==> config.mk <==
export PLATFORM = ihp-sg13g2
export DESIGN_NAME = mdr_mem_port
export DESIGN_NICKNAME = d
export VERILOG_FILES = /design/src/rtl/mdr_mem_port.sv
export SDC_FILE = /design/constraint.sdc
export NUM_CORES = 1
export LEC_CHECK = 0
export BUFFER_PORTS_ARGS = -buffer_cell sg13g2_buf_2
export CELL_PAD_IN_SITES_DETAIL_PLACEMENT = 0
export CELL_PAD_IN_SITES_GLOBAL_PLACEMENT = 1
export CORE_UTILIZATION = 33
export DETAILED_ROUTE_END_ITERATION = 10
export PLACE_DENSITY = 0.77
export SETUP_SLACK_MARGIN = 0.4
export SKIP_LAST_GASP = 1
export SYNTH_ARGS = -nofsm -noshare
export SYNTH_HDL_FRONTEND = slang
export SYNTH_SLANG_ARGS = --single-unit
==> constraint.sdc <==
create_clock -name clk -period 1.1 [get_ports clk]
set_input_delay 0.22 -clock clk [delete_from_list [all_inputs] [get_ports clk]]
set_output_delay 0.22 -clock clk [all_outputs]
set_load 0.02 [all_outputs]
==> src/rtl/mdr_mem_port.sv <==
// Memory data register with request/ready handshake, byte/half/word loads and store byte enables.
// Define MDR_TIMEOUT_EN to abort stalled transfers after TIMEOUT wait cycles and raise err.
module mdr_mem_port #(
    parameter int DATA_W  = 32,
    parameter int LANE_W  = 2,
    parameter int TIMEOUT = 16
) (
    input  logic                  clk,
    input  logic                  Clear_n,
    input  logic [DATA_W-1:0]     BusMuxOut,
    input  logic                  MDRIn,
    input  logic                  MDRead,
    input  logic                  MDWrite,
    input  logic [1:0]            Size,
    input  logic                  Signed,
    input  logic [LANE_W-1:0]     ByteSel,
    input  logic [DATA_W-1:0]     Mem_rdata,
    input  logic                  Mem_ready,
    output logic                  Mem_req,
    output logic                  Mem_we,
    output logic [DATA_W/8-1:0]   Mem_be,
    output logic [DATA_W-1:0]     Mem_wdata,
    output logic [DATA_W-1:0]     Q,
    output logic                  busy,
    output logic                  done,
    output logic                  err
);

    localparam int NB = DATA_W / 8;

    typedef enum logic [1:0] {
        IDLE    = 2'd0,
        RD_WAIT = 2'd1,
        WR_WAIT = 2'd2
    } state_t;

    state_t              state_q;
    logic [DATA_W-1:0]   data_q;
    logic [1:0]          size_q;
    logic                signed_q;
    logic [LANE_W-1:0]   lane_q;
    logic [NB-1:0]       be_q;
    logic                we_q;
    logic                done_q;
    logic                err_q;

    logic [NB-1:0]       be_d;
    logic [LANE_W-1:0]   rdLane_d;
    logic [7:0]          byteVal_d;
    logic [15:0]         halfVal_d;
    logic [DATA_W-1:0]   load_d;
    logic                expire_d;

`ifdef MDR_TIMEOUT_EN
    localparam int CNT_W = $clog2(TIMEOUT + 1);
    logic [CNT_W-1:0] cnt_q;

    // Counts wait cycles without Mem_ready; held at zero whenever no transfer is pending.
    always_ff @(posedge clk) begin
        if (!Clear_n) begin
            cnt_q <= '0;
        end else if (state_q == IDLE) begin
            cnt_q <= '0;
        end else if (!Mem_ready) begin
            cnt_q <= cnt_q + CNT_W'(1);
        end
    end

    assign expire_d = (cnt_q == CNT_W'(TIMEOUT - 1));
`else
    // Without the counter a pending transfer never expires.
    assign expire_d = 1'b0 && (TIMEOUT > 0);
`endif

    // Store byte enables: halves always sit on an even lane pair.
    always_comb begin
        be_d = '0;
        case (Size)
            2'b00:   be_d = NB'(1) << ByteSel;
            2'b01:   be_d = NB'(3) << (ByteSel & ~LANE_W'(1));
            default: be_d = '1;
        endcase
    end

    always_comb begin
        rdLane_d  = (size_q == 2'b01) ? (lane_q & ~LANE_W'(1)) : lane_q;
        byteVal_d = 8'(Mem_rdata >> {rdLane_d, 3'b000});
        halfVal_d = 16'(Mem_rdata >> {rdLane_d, 3'b000});
        load_d    = Mem_rdata;
        case (size_q)
            2'b00:   load_d = {{(DATA_W-8){signed_q & byteVal_d[7]}}, byteVal_d};
            2'b01:   load_d = {{(DATA_W-16){signed_q & halfVal_d[15]}}, halfVal_d};
            default: load_d = Mem_rdata;
        endcase
    end

    always_ff @(posedge clk) begin
        if (!Clear_n) begin
            state_q  <= IDLE;
            data_q   <= '0;
            size_q   <= 2'b00;
            signed_q <= 1'b0;
            lane_q   <= '0;
            be_q     <= '0;
            we_q     <= 1'b0;
            done_q   <= 1'b0;
            err_q    <= 1'b0;
        end else begin
            done_q <= 1'b0;
            case (state_q)
                IDLE: begin
                    if (MDRead) begin
                        state_q  <= RD_WAIT;
                        size_q   <= Size;
                        signed_q <= Signed;
                        lane_q   <= ByteSel;
                        we_q     <= 1'b0;
                        be_q     <= '0;
                        err_q    <= 1'b0;
                    end else if (MDWrite) begin
                        state_q  <= WR_WAIT;
                        size_q   <= Size;
                        lane_q   <= ByteSel;
                        we_q     <= 1'b1;
                        be_q     <= be_d;
                        err_q    <= 1'b0;
                    end else if (MDRIn) begin
                        data_q   <= BusMuxOut;
                    end
                end
                RD_WAIT: begin
                    if (Mem_ready) begin
                        data_q  <= load_d;
                        state_q <= IDLE;
                        done_q  <= 1'b1;
                    end else if (expire_d) begin
                        state_q <= IDLE;
                        done_q  <= 1'b1;
                        err_q   <= 1'b1;
                    end
                end
                WR_WAIT: begin
                    // A ready on the expiry edge still counts as a normal completion.
                    if (Mem_ready || expire_d) begin
                        state_q <= IDLE;
                        we_q    <= 1'b0;
                        be_q    <= '0;
                        done_q  <= 1'b1;
                        err_q   <= !Mem_ready;
                    end
                end
                default: state_q <= IDLE;
            endcase
        end
    end

    assign Mem_req   = (state_q != IDLE);
    assign busy      = (state_q != IDLE);
    assign Mem_we    = we_q;
    assign Mem_be    = be_q;
    assign Mem_wdata = data_q;
    assign Q         = data_q;
    assign done      = done_q;
    assign err       = err_q;

endmodule
# [Word-level counts from Yosys, hierarchy flattened]
# Cells that the tools add are included.
[classes] add_sub_neg=0 multipliers=0 div=0 magnitude_cmp=0 n_eq_ne=11 shift=3 n_mux=29 bitwise_logic=2 n_reduce_logical=15
[op_table] operator="$mux 32" n=4
[op_table] operator="$pmux 32 s2" n=2
[op_table] operator="$shr 32x5->16" n=1
[op_table] operator="$pmux 4 s2" n=2
[op_table] operator="$mux 2" n=7
[op_table] operator="$mux 4" n=3
[op_table] operator="$ne 2x2->1 const B" n=5
[op_table] operator="$mux 1" n=8
[op_table] operator="$reduce_and 2->1" n=4
[op_table] operator="$reduce_bool 2->1" n=4
[op_table] operator="$eq 2x1->1 const B" n=3
[op_table] operator="$logic_not 2->1" n=3
[op_table] operator="$reduce_and 5->1" n=1
[op_table] operator="$pmux 1 s2" n=2
[op_table] operator="$pmux 2 s2" n=1
[op_table] operator="$shl 1x2->4 const A" n=1
[op_table] operator="$shl 2x2->4 const A" n=1
[op_table] operator="$ne 3x3->1 const B" n=1
[op_table] operator="$reduce_and 3->1" n=1
[op_table] operator="$and 1x1->1" n=2
[op_table] operator="$eq 2x2->1 const B" n=1
[op_table] operator="$ne 2x1->1 const B" n=1
[op_table] operator="$reduce_or 2->1" n=1
[op_table] operator="$logic_not 1->1" n=1
[word_totals] register_bits=46 latch_bits=0 ram_bits=0 rom_bits=0 input_bits=75 output_inout_bits=73 elab_cells=69 mem_count=0

# [Longest topological paths before layout]
# Gate-level depths: netlist (run 1).
[logic_depth] ltp_word=7 mapped_depth=7 mapped_depth_nobuf=5

# [Least setup slack after synthesis (run 1)]
# Ideal clock, no wire load.
[synth_path] path_type="reg2reg" start="register size_q[0]" end="register data_q[22], in the netlist Mem_wdata[22]" setup_time_ns=0.133 arrival_ns=1.066 required_time_ns=0.967 path_slack_ns=-0.099 stages_incl_launch_ff=8 path_buffers=2 period_less_slack_ns=1.199 path_cell_list="dfrbpq_1 -> buf_8 -> nand2b_2 -> a221oi_1 -> nor4_2 -> nor4_2 -> buf_8 -> a221oi_1"
[synth_via] elab_chain_len=7 word_cells_on_any_way=9 cone_classes="eq/ne: 1; shift: 1; mux: 4; bitwise: 2; reduce/logical: 1"
[synth_lines] item="start, declared" line="39" text="logic [1:0] size_q;"
[synth_lines] item="start signal, assigned" line="114" text="size_q <= Size;"
[synth_lines] item="start signal, assigned" line="122" text="size_q <= Size;"
[synth_lines] item="$eq 2x1->1" line="86, 90"
[synth_lines] item="$mux 1" line="86" text="rdLane_d = (size_q == 2'b01) ? (lane_q & ~LANE_W'(1)) : lane_q;"
[synth_lines] item="$shr 32x5->16" line="88" text="halfVal_d = 16'(Mem_rdata >> {rdLane_d, 3'b000});"
[synth_lines] item="$and 1x1->1 (on tied branches)" line="92, 91"
[synth_lines] item="$pmux 32 s2 *" line="90" text="case (size_q)"
[synth_lines] item="$mux 32 *" line="132" text="if (Mem_ready) begin"
[synth_lines] item="$pmux 32 s2 *" line="110" text="case (state_q)"
[synth_lines] item="end signal, assigned" line="128" text="data_q <= BusMuxOut;"
[synth_lines] item="end signal, assigned" line="133" text="data_q <= load_d;"
[synth_lines] item="end, declared" line="38" text="logic [DATA_W-1:0] data_q;"
# Mark *: on every way between the ends. The rest lies on a longest branch, timed or not. The select of a mux whose other input is x is not followed.
# A chain may end at the register's enable or synchronous reset.

# [Final worst setup path (run 1)]
[layout_path] start="register lane_q[1]" end="register data_q[7], in the netlist Mem_wdata[7]"
[layout_via] elab_chain_len=4
[layout_lines] item="start, declared" line="41" text="logic [LANE_W-1:0] lane_q;"
[layout_lines] item="start signal, assigned" line="116" text="lane_q <= ByteSel;"
[layout_lines] item="start signal, assigned" line="123" text="lane_q <= ByteSel;"
[layout_lines] item="$shr 32x5->16" line="88"
[layout_lines] item="$pmux 32 s2" line="90"
[layout_lines] item="$mux 32" line="132"
[layout_lines] item="$pmux 32 s2" line="110"
# No other way between the ends. The select of a mux whose other input is x is not followed.

==> results.py, run 1 <==
metrics = {
    "logic_synthesis": {
        "netlist_area_sq_um": 5500,
        "synth_cell_types": 27,
        "ys_seq_elements": 46,
        "yosysWarnings": 1,
        "yosysSeqAreaShare_pct": 41.0,
        "synth.avg_cell_area_sq_um": 13.7,
        "synthesis.instances": 402,
    },
    "final_layout": {
        "drive_gt1_share_pct": 38.5,
        "fin_cells": 676,
        "seqCellArea_sq_um": 2330,
        "nNetsFinal": 751,
        "diodes": 0,
        "layout_common_cells": "93 x buf_2, 92 x buf_8, 91 x buf_1",
        "area_delta_synth_final_pct": 70.0,
        "layout_commonest_cell": "buf_2",
        "fillerInstances": 927,
        "multi_input_area_sq_um": 2710,
    },
    "placement": {
        "gp_congestion": 0.524,
        "port_buffers": 147,
        "placed_cells": 614,
        "dp_hpwl_um": 13500,
    },
    "critical_path": {
        "worstSetupStartpointType": "flop",
        "criticalPathCategory": "flop to flop",
        "cp_data_required_time_ns": 1.22,
        "end_kind": "flop",
        "critPathArrivalTime_ns": 1.36,
        "crit_path_max_fanout": 8,
    },
    "detailed_routing": {
        "avgRoutedWirePerCell_um": 25.5,
        "drt_wl_total_um": 17300,
        "vias_per_cell": 5.51,
        "vias": 3727,
        "ant_nets": 0,
        "drt_pre_antenna_iters": 4,
        "dr.first_iter.drc_count": 196,
        "drc": 0,
    },
    "worst_hold_path": {
        "hold_class": "input port to flop",
    },
    "floorplanning": {
        "rows": 33,
        "die_y_um": 164,
        "nWellTaps": 0,
        "start_util_pct": 34.3,
        "die_w_um": 164,
        "dieArea_sq_um": 26900,
        "io_pins": 148,
        "core_area_sq_um": 16000,
    },
    "timing": {
        "worst_pin_slew_ns": 0.202,
        "maxSlewHeadroom_pct": 92.0,
        "drv_fanout": 0,
        "skew_ns": 0.00572,
        "finalHoldViolations": 0,
        "fmax_mhz": 805,
        "finalWorstSetupSlack_ns": -0.142,
        "setup_tns_ns": -2.53,
        "drv_slew": 0,
        "setup_viol": 31,
        "rsz0062_at_grt": "true",
        "fin_crit_sh_pct": 113,
        "period_needed_ns": 1.24,
    },
    "clocking": {
        "cts_made_buffers": 9,
        "clock_path_buffers": 2,
        "path_clk_slew_ns": 0.05,
        "cts.sinks": 46,
        "clock_latency_ns": 0.24,
        "cts-root-buf": "buf_4",
        "cts_max_level": 3,
        "tritoncts": "done",
    },
    "run_status": {
        "violations": "setup timing",
        "status": "complete, but fails checks",
    },
    "power": {
        "p_leak_uw": 0.501,
        "power_density_nw_per_um2": 490,
        "ir_drop_v": 0.00727,
    },
    "run": {
        "cap_violations": 0,
    },
    "global_routing": {
        "overflow": 0,
        "grtUsageTotal_pct": 8.49,
        "grt_max_degree": 9,
        "grt_pass1_vias": 3784,
        "antenna_found_initial": 0,
        "grt_pass1_wl_um": 25300,
    },
}
-- per-layer routing --
metal | track usage [%] | part of all wire [%] | vias to the layer above | routed length, um
Metal1 | - | - | 1936 | -
Metal2 | 21.6 | 53 | 1687 | 9160
Metal3 | 13.2 | 43 | 104 | 7350
Metal5 | 0 | 0 | - | 0
Metal4 | 0.102 | 4.3 | 0 | 742
-- final cells by class --
class	count	share of cell area (%)
tie	46	3.57
timing repair buffer	281	40.1
inverter	16	0.951
multi-input combinational	276	29.0
clock inverter	2	0.116
sequential	46	24.9
clock buffer	9	1.40
-- cells by family (layout without fill, tap and decap cells) --
family / after synthesis / in the layout / synth area share (%)
buffers and inverters: 79 / 308 / 10.9
AO/OA/AOI/OAI: 114 / 114 / 22.2
AND/OR/NAND/NOR: 160 / 160 / 25.2
other: 1 / 46 / 0.132
flip-flops: 46 / 46 / 41.0
multiplexers: 2 / 2 / 0.660
-- critical path: stages (launching register included) --
cell and delay, ns:
dfrbpq_2 0.23, inv_1 0.06, a221oi_1 0.16, buf_1 0.11, buf_1 0.08, buf_1 0.07, buf_1 0.08, buf_1 0.07
buf_1 0.06, nor4_1 0.04, nor3_1 0.12, nor2_1 0.05
-- synth_stat cells (all sizes together) --
master / n / area share, %
or2: 6 / 0.99
nand2b: 13 / 2.2
nand3: 27 / 4.5
dfrbpq: 46 / 41
inv: 16 / 1.6
or4: 4 / 1.1
a21o: 1 / 0.23
nand4: 8 / 1.6
buf: 63 / 9.3
nor4: 5 / 1.4
o21ai: 42 / 6.9
and4: 1 / 0.26
nand2: 49 / 6.5
nor2b: 6 / 0.99
and2: 2 / 0.33
nor2: 35 / 4.6
and3: 2 / 0.46
a22oi: 11 / 2.2
a221oi: 30 / 7.9
mux2: 2 / 0.66
tiehi: 1 / 0.13
nor3: 2 / 0.33
a21oi: 30 / 4.9
-- flip-flops by register name, indices dropped and copies added (netlist names) --
signal     flops
size_q         2
state_q        2
Mem_wdata     32
err            1
Mem_we         1
lane_q         2
Mem_be         4
done           1
signed_q       1
-- worst paths after layout --
path	end	cells past startpoint	start	slack, ns
worst max-delay path	Mem_wdata[7]$_SDFFE_PN0P_	11	lane_q[1]$_SDFFE_PN0P_	-0.14
worst min-delay path	signed_q$_SDFFE_PN0P_	3	Signed	0.16
worst max register to register	Mem_wdata[7]$_SDFFE_PN0P_	11	lane_q[1]$_SDFFE_PN0P_	-0.14
worst min register to register	Mem_be[3]$_SDFFE_PN0P_	2	Mem_be[3]$_SDFFE_PN0P_	0.34
-- per-stage QoR --
stage	util (%)	instance area (sq um)	total power (uW)	hold WS [ns]	setup WS, ns
2_1_floorplan	-	5850	3000	0.296	-0.0910
3_3_place_gp	46.6	7480	3430	0.279	-0.133
3_5_place_dp	46.6	7480	3440	0.285	-0.169
4_1_cts	56.5	9070	4530	0.147	-0.113
5_1_grt	58.3	9350	4780	0.128	-0.225
6_report	58.3	9350	4590	0.157	-0.142
-- power breakdown --
group          switching, uW  total, uW  internal [uW]
combinational            600       1360            756
sequential              91.3       2520           2430
clock                    400        707            307
total                   1090       4590           3490
-- what timing repair did --
action | CTS | global route
hold buffers | 0 | 0
resized for setup | 125 | 27
endpoints found under the setup margin | 118 | 119
setup buffers | 42 | 9
pin swaps | 21 | 16
(Power assumes the default switching activity.)
==> run 2: changes to the inputs <==
- BUFFER_PORTS_ARGS: -buffer_cell sg13g2_buf_2 -> not set
- CORE_UTILIZATION: 33 -> 42
- DONT_BUFFER_PORTS: not set -> 1
- PLACE_DENSITY: 0.77 -> not set
- PLACE_DENSITY_LB_ADDON: not set -> 0.1
==> run 2 against run 1 <==
Compared with the run above: the flow still finishes with violations (setup timing); die area decreased by 17%; register-to-register slack better by 0.08 ns; hold slack worse by 0.089 ns; largest cell class is now multi-input gates; highest routed layer unchanged.
==> results.py, run 2 (synthesis results as in run 1) <==
metrics = {
    "clocking": {
        "cts-root-buf": "buf_4",
        "cts_max_level": 3,
        "path_clk_slew_ns": 0.05,
        "cts_made_buffers": 9,
        "clock_latency_ns": 0.24,
        "clock_path_buffers": 2,
        "tritoncts": "done",
        "cts.sinks": 46,
    },
    "floorplanning": {
        "dieArea_sq_um": 22300,
        "io_pins": 148,
        "die_w_um": 149,
        "rows": 29,
        "core_area_sq_um": 12500,
        "nWellTaps": 0,
        "die_y_um": 149,
        "start_util_pct": 44.1,
    },
    "final_layout": {
        "finalInstanceArea_sq_um": 7010,
        "diodes": 0,
        "area_delta_synth_final_pct": 27.4,
        "layout_common_cells": "55 x buf_1, 46 x tiehi, 45 x dfrbpq_2",
        "fillerInstances": 727,
        "drive_gt1_share_pct": 28.5,
        "nNetsFinal": 576,
        "layout_commonest_cell": "buf_1",
        "largest_register_ffs": 32,
    },
    "placement": {
        "gp_congestion": 0.506,
        "port_buffers": 0,
        "dp_hpwl_um": 11500,
        "placed_area_sq_um": 6130,
    },
    "detailed_routing": {
        "drt_pre_antenna_iters": 4,
        "metal4_length_um": 394,
        "dr.first_iter.drc_count": 188,
        "vias_per_cell": 6.27,
        "drt-metal2-wl_um": 8190,
        "ant_nets": 0,
        "wl_metal3_um": 6080,
        "vias": 3142,
        "top_layer_used": "Metal4",
        "drt_wl_total_um": 14700,
        "drc": 0,
        "avgRoutedWirePerCell_um": 29.3,
    },
    "critical_path": {
        "criticalPathCategory": "flop to flop",
        "crit_buf_inv": 2,
        "crit_path_max_fanout": 6,
        "timing.rr.end": "Mem_wdata[10]$_SDFFE_PN0P_",
        "critical_path.top_delay_family": "simple AND/OR/NAND/NOR gates",
        "reg2reg_setup_slack_ns": -0.06,
        "crit_chain": "nand2b_2, buf_1, and4_1, nor4_2, buf_2, nor2_2, a221oi_1",
        "critPathMaxStageDelay_ns": 0.19,
        "cp_data_required_time_ns": 1.19,
        "critPathArrivalTime_ns": 1.25,
        "reg2reg_from": "size_q[1]$_SDFFE_PN0P_",
        "worstSetupStartpointType": "flop",
        "end_kind": "flop",
        "ff2ff_path_depth": 7,
        "slowest_stage": "dfrbpq_2",
    },
    "worst_hold_path": {
        "min_to": "Mem_wdata[7]$_SDFFE_PN0P_",
        "whs_path_depth": 2,
        "hold_class": "input port to flop",
        "hp-start": "Clear_n",
    },
    "global_routing": {
        "antenna_found_initial": 0,
        "grt_pass1_wl_um": 21400,
        "overflow": 0,
        "grt_max_degree": 15,
        "grtUsageTotal_pct": 8.70,
        "grt_pass1_vias": 3124,
    },
    "power": {
        "p_leak_uw": 0.380,
        "swShare_pct": 23.5,
        "p_int_uw": 3130,
        "power_density_nw_per_um2": 585,
        "p_switching_uw": 962,
        "ir_drop_v": 0.00685,
        "seqPwrFrac_pct": 63.4,
        "total_power_uw": 4100,
        "pwr-share-comb_pct": 19.6,
        "p_clk_share_pct": 17.0,
    },
    "timing": {
        "drv_fanout": 0,
        "maxSlewHeadroom_pct": 91.9,
        "finalWorstSetupSlack_ns": -0.0637,
        "fmax_mhz": 859,
        "rsz0062_at_grt": "true",
        "period_needed_ns": 1.16,
        "worst_pin_slew_ns": 0.204,
        "finalHoldViolations": 0,
        "fin_crit_sh_pct": 106,
        "setup_viol": 26,
        "skew_ns": 0.00350,
        "drv_slew": 0,
    },
    "run_status": {
        "status": "complete, but fails checks",
        "violations": "setup timing",
    },
    "run": {
        "cap_violations": 0,
    },
}
-- run 2: worst max-delay path by stage --
stage / from / to / slack [ns] / cells past startpoint
after floorplan: size_q[0]$_SDFFE_PN0P_ / Mem_wdata[22]$_SDFFE_PN0P_ / -0.09 / 7
after global placement: lane_q[1]$_SDFFE_PN0P_ / Mem_wdata[12]$_SDFFE_PN0P_ / -0.09 / 6
after detailed placement: lane_q[1]$_SDFFE_PN0P_ / Mem_wdata[10]$_SDFFE_PN0P_ / -0.16 / 6
after CTS: size_q[1]$_SDFFE_PN0P_ / Mem_wdata[27]$_SDFFE_PN0P_ / -0.06 / 6
after global routing: lane_q[1]$_SDFFE_PN0P_ / Mem_wdata[7]$_SDFFE_PN0P_ / -0.15 / 11
final: size_q[1]$_SDFFE_PN0P_ / Mem_wdata[10]$_SDFFE_PN0P_ / -0.06 / 7
-- run 2: routing by layer --
metal | global-route usage [%] | up-vias
Metal1 | - | 1583
Metal2 | 22.8 | 1498
Metal3 | 13.1 | 61
Metal4 | 0 | 0
Metal5 | 0 | -
-- run 2: power groups by stage --
stage	Sequential [uW]	Clock, uW	Combinational (uW)
after global routing	2610	790	875
after CTS	2600	729	688
after global placement	2590	0	611
after detailed placement	2600	0	614
final	2600	695	804
after floorplan	2530	0	476
-- run 2: area by class of cell --
cell class | instances | area (sq um) | share of cell area, %
clock buffers | 9 | 131 | 1.86
tie cells | 46 | 334 | 4.76
flip-flops and latches | 46 | 2340 | 33.3
repair buffers | 106 | 1310 | 18.7
inverters | 16 | 96.2 | 1.37
multi-input cells | 276 | 2790 | 39.8
clock inverters | 2 | 10.9 | 0.155
-- run 2: repair_timing --
| action | in CTS | in global routing |
|---|---|---|
| gates resized for setup | 79 | 46 |
| cloned | 0 | 0 |
| hold buffers | 0 | 0 |
| setup buffers | 11 | 16 |
| pin swaps | 17 | 30 |
| setup endpoints to repair | 117 | 117 |
-- run 2: through the flow --
step / instances / hold WS [ns] / utilization [%] / TNS [ns] / setup WS [ns]
finish: 501 / 0.0682 / 56.2 / -1.11 / -0.0637
floorplan: 447 / 0.296 / - / -0.953 / -0.0910
CTS: 485 / 0.0509 / 53.1 / -0.790 / -0.0592
global placement: 463 / 0.306 / 49.1 / -1.55 / -0.0897
global route: 501 / 0.0489 / 56.2 / -3.30 / -0.148
detailed placement: 463 / 0.309 / 49.1 / -2.02 / -0.157
==> run 3: changes to the inputs <==
- CORE_UTILIZATION: 42 -> 43
- clock period: 1.1 -> 1.2 ns (I/O delays scaled with it)
==> run 3 against run 2 <==
Compared with the run above: critical path depth grew 4; non-clock buffer count down 7; via count decreased by 3.0%; the flow now finishes without violations; register-to-register slack better by 0.11 ns; hold slack gained 0.019 ns; power decreased by 9.4%; largest cell class unchanged.
==> results.py, run 3 (synthesis results as in run 1) <==
metrics = {
    "placement": {
        "preCtsSetupSlack_ns": -0.0628,
        "placed_area_sq_um": 5990,
        "gp_congestion": 0.507,
        "port_buffers": 0,
        "placed_cells": 447,
        "dp_hpwl_um": 11300,
    },
    "critical_path": {
        "crit_buf_inv": 9,
        "reg2reg_setup_slack_ns": 0.04,
        "worstSetupStartpointType": "flop",
        "critPathArrivalTime_ns": 1.26,
        "crit_chain": "and2_1, buf_1, buf_1, buf_1, buf_1, buf_1, buf_1, buf_1, buf_1, buf_1, nor4_2",
        "end_kind": "flop",
        "crit_path_max_fanout": 5,
        "critical_path.top_delay_family": "buffers and inverters",
        "criticalPathCategory": "flop to flop",
        "cpMostUsedCell": "buf_1",
        "reg2reg_from": "state_q[0]$_SDFFE_PN0P_",
        "critPathMaxStageDelay_ns": 0.21,
        "timing.rr.end": "state_q[0]$_SDFFE_PN0P_",
        "slowest_stage": "dfrbpq_2",
        "cp_data_required_time_ns": 1.30,
        "ff2ff_path_depth": 11,
    },
    "final_layout": {
        "drive_gt1_share_pct": 24.3,
        "fin_cells": 494,
        "finalInstanceArea_sq_um": 6860,
        "nNetsFinal": 569,
        "layout_common_cells": "55 x buf_1, 46 x tiehi, 44 x nand2_1",
        "layout_commonest_cell": "buf_1",
        "diodes": 0,
        "area_delta_synth_final_pct": 24.8,
        "largest_register_ffs": 32,
    },
    "global_routing": {
        "grt_pass1_wl_um": 21600,
        "grt_max_degree": 15,
        "grt_pass1_vias": 3111,
        "antenna_found_initial": 0,
        "grtUsageTotal_pct": 8.91,
        "overflow": 0,
    },
    "detailed_routing": {
        "vias_per_cell": 6.17,
        "drt_wl_total_um": 14600,
        "drt_pre_antenna_iters": 4,
        "drc": 0,
        "wl_metal3_um": 6320,
        "dr.first_iter.drc_count": 192,
        "vias": 3048,
        "metal4_length_um": 532,
        "ant_nets": 0,
        "drt-metal2-wl_um": 7710,
        "avgRoutedWirePerCell_um": 29.5,
    },
    "timing": {
        "setup_viol": 0,
        "skew_ns": 0.00579,
        "whs_ns": 0.0870,
        "finalHoldViolations": 0,
        "worst_pin_slew_ns": 0.268,
        "rsz0062_at_grt": "true",
        "period_needed_ns": 1.16,
        "drv_fanout": 0,
        "fin_crit_sh_pct": 96.4,
        "finalWorstSetupSlack_ns": 0.0434,
        "maxSlewHeadroom_pct": 89.3,
        "fmax_mhz": 865,
        "drv_slew": 0,
    },
    "power": {
        "p_leak_uw": 0.374,
        "power_density_nw_per_um2": 541,
        "ir_drop_v": 0.00791,
    },
    "clocking": {
        "tritoncts": "done",
        "cts_made_buffers": 9,
        "cts-root-buf": "buf_4",
        "path_clk_slew_ns": 0.05,
        "clock_latency_ns": 0.24,
        "clock_path_buffers": 2,
        "ctsHoldBuffers": 0,
        "cts_max_level": 3,
        "cts.sinks": 46,
    },
    "floorplanning": {
        "rows": 29,
        "nWellTaps": 0,
        "io_pins": 148,
        "die_y_um": 148,
        "core_area_sq_um": 12400,
        "start_util_pct": 44.5,
        "dieArea_sq_um": 21900,
        "die_w_um": 148,
    },
    "worst_hold_path": {
        "hold_class": "input port to flop",
        "whs_path_depth": 2,
        "hp-start": "Mem_ready",
        "min_to": "done$_SDFF_PN0_",
    },
    "run_status": {
        "status": "completed",
    },
    "run": {
        "cap_violations": 0,
    },
}
-- run 3: cell types whose count changed in the layout (fill, tap and decap cells not counted), sizes merged --
cell  previous run  this run
buf            115       108
-- run 3: per-layer routing --
metal | share of wire [%] | global-route usage, % | up-vias
Metal1 | - | - | 1572
Metal2 | 53 | 22.5 | 1389
Metal3 | 43 | 14.0 | 87
Metal4 | 3.7 | 0.147 | 0
Metal5 | 0 | 0 | -
-- run 3: how the worst max path moves through the flow --
stage,start,end,slack (ns),cells past startpoint
3_3_place_gp,lane_q[1]$_SDFFE_PN0P_,Mem_wdata[12]$_SDFFE_PN0P_,-0.03,7
2_1_floorplan,size_q[0]$_SDFFE_PN0P_,Mem_wdata[22]$_SDFFE_PN0P_,0.01,7
3_5_place_dp,lane_q[1]$_SDFFE_PN0P_,Mem_wdata[10]$_SDFFE_PN0P_,-0.06,7
5_1_grt,lane_q[1]$_SDFFE_PN0P_,Mem_wdata[27]$_SDFFE_PN0P_,-0.06,8
6_report,state_q[0]$_SDFFE_PN0P_,state_q[0]$_SDFFE_PN0P_,0.04,11
4_1_cts,size_q[1]$_SDFFE_PN0P_,Mem_wdata[6]$_SDFFE_PN0P_,0.07,7
-- run 3: worst reg2reg max path, delay by kind of cell, from the launching register on --
family | cells | stage delay [ns]
DFF | 1 | 0.21
and+or+nand+nor | 2 | 0.21
buffers and inverters | 9 | 0.60
-- run 3: area by class of cell --
| type | count | area [sq um] |
|---|---|---|
| inverters | 16 | 90.7 |
| multi-input cells | 276 | 2760 |
| clock buffers | 9 | 131 |
| clock inverters | 2 | 10.9 |
| flip-flops and latches | 46 | 2320 |
| fillers | 727 | 5500 |
| repair buffers | 99 | 1220 |
| tie cells | 46 | 334 |
-- run 3: metrics by stage --
step	utilization [%]	setup TNS [ns]	power [uW]
floorplan	-	0	2760
global placement	48.4	-0.142	2910
detailed placement	48.4	-0.346	2910
CTS	53.9	0	3680
global route	55.5	-0.455	3880
finish	55.5	0	3710
-- run 3: repair_timing --
item                                    4_1_cts  5_1_grt
gates resized for setup                      64       33
cloned                                        0        0
pin swaps                                    20       19
setup buffers                                24       12
endpoints found under the setup margin       82       74
-- run 3: power breakdown --
part	total [uW]	internal [uW]	switching, uW
registers	2390	2230	159
clock network	637	281	356
logic	685	335	349
total	3710	2840	865
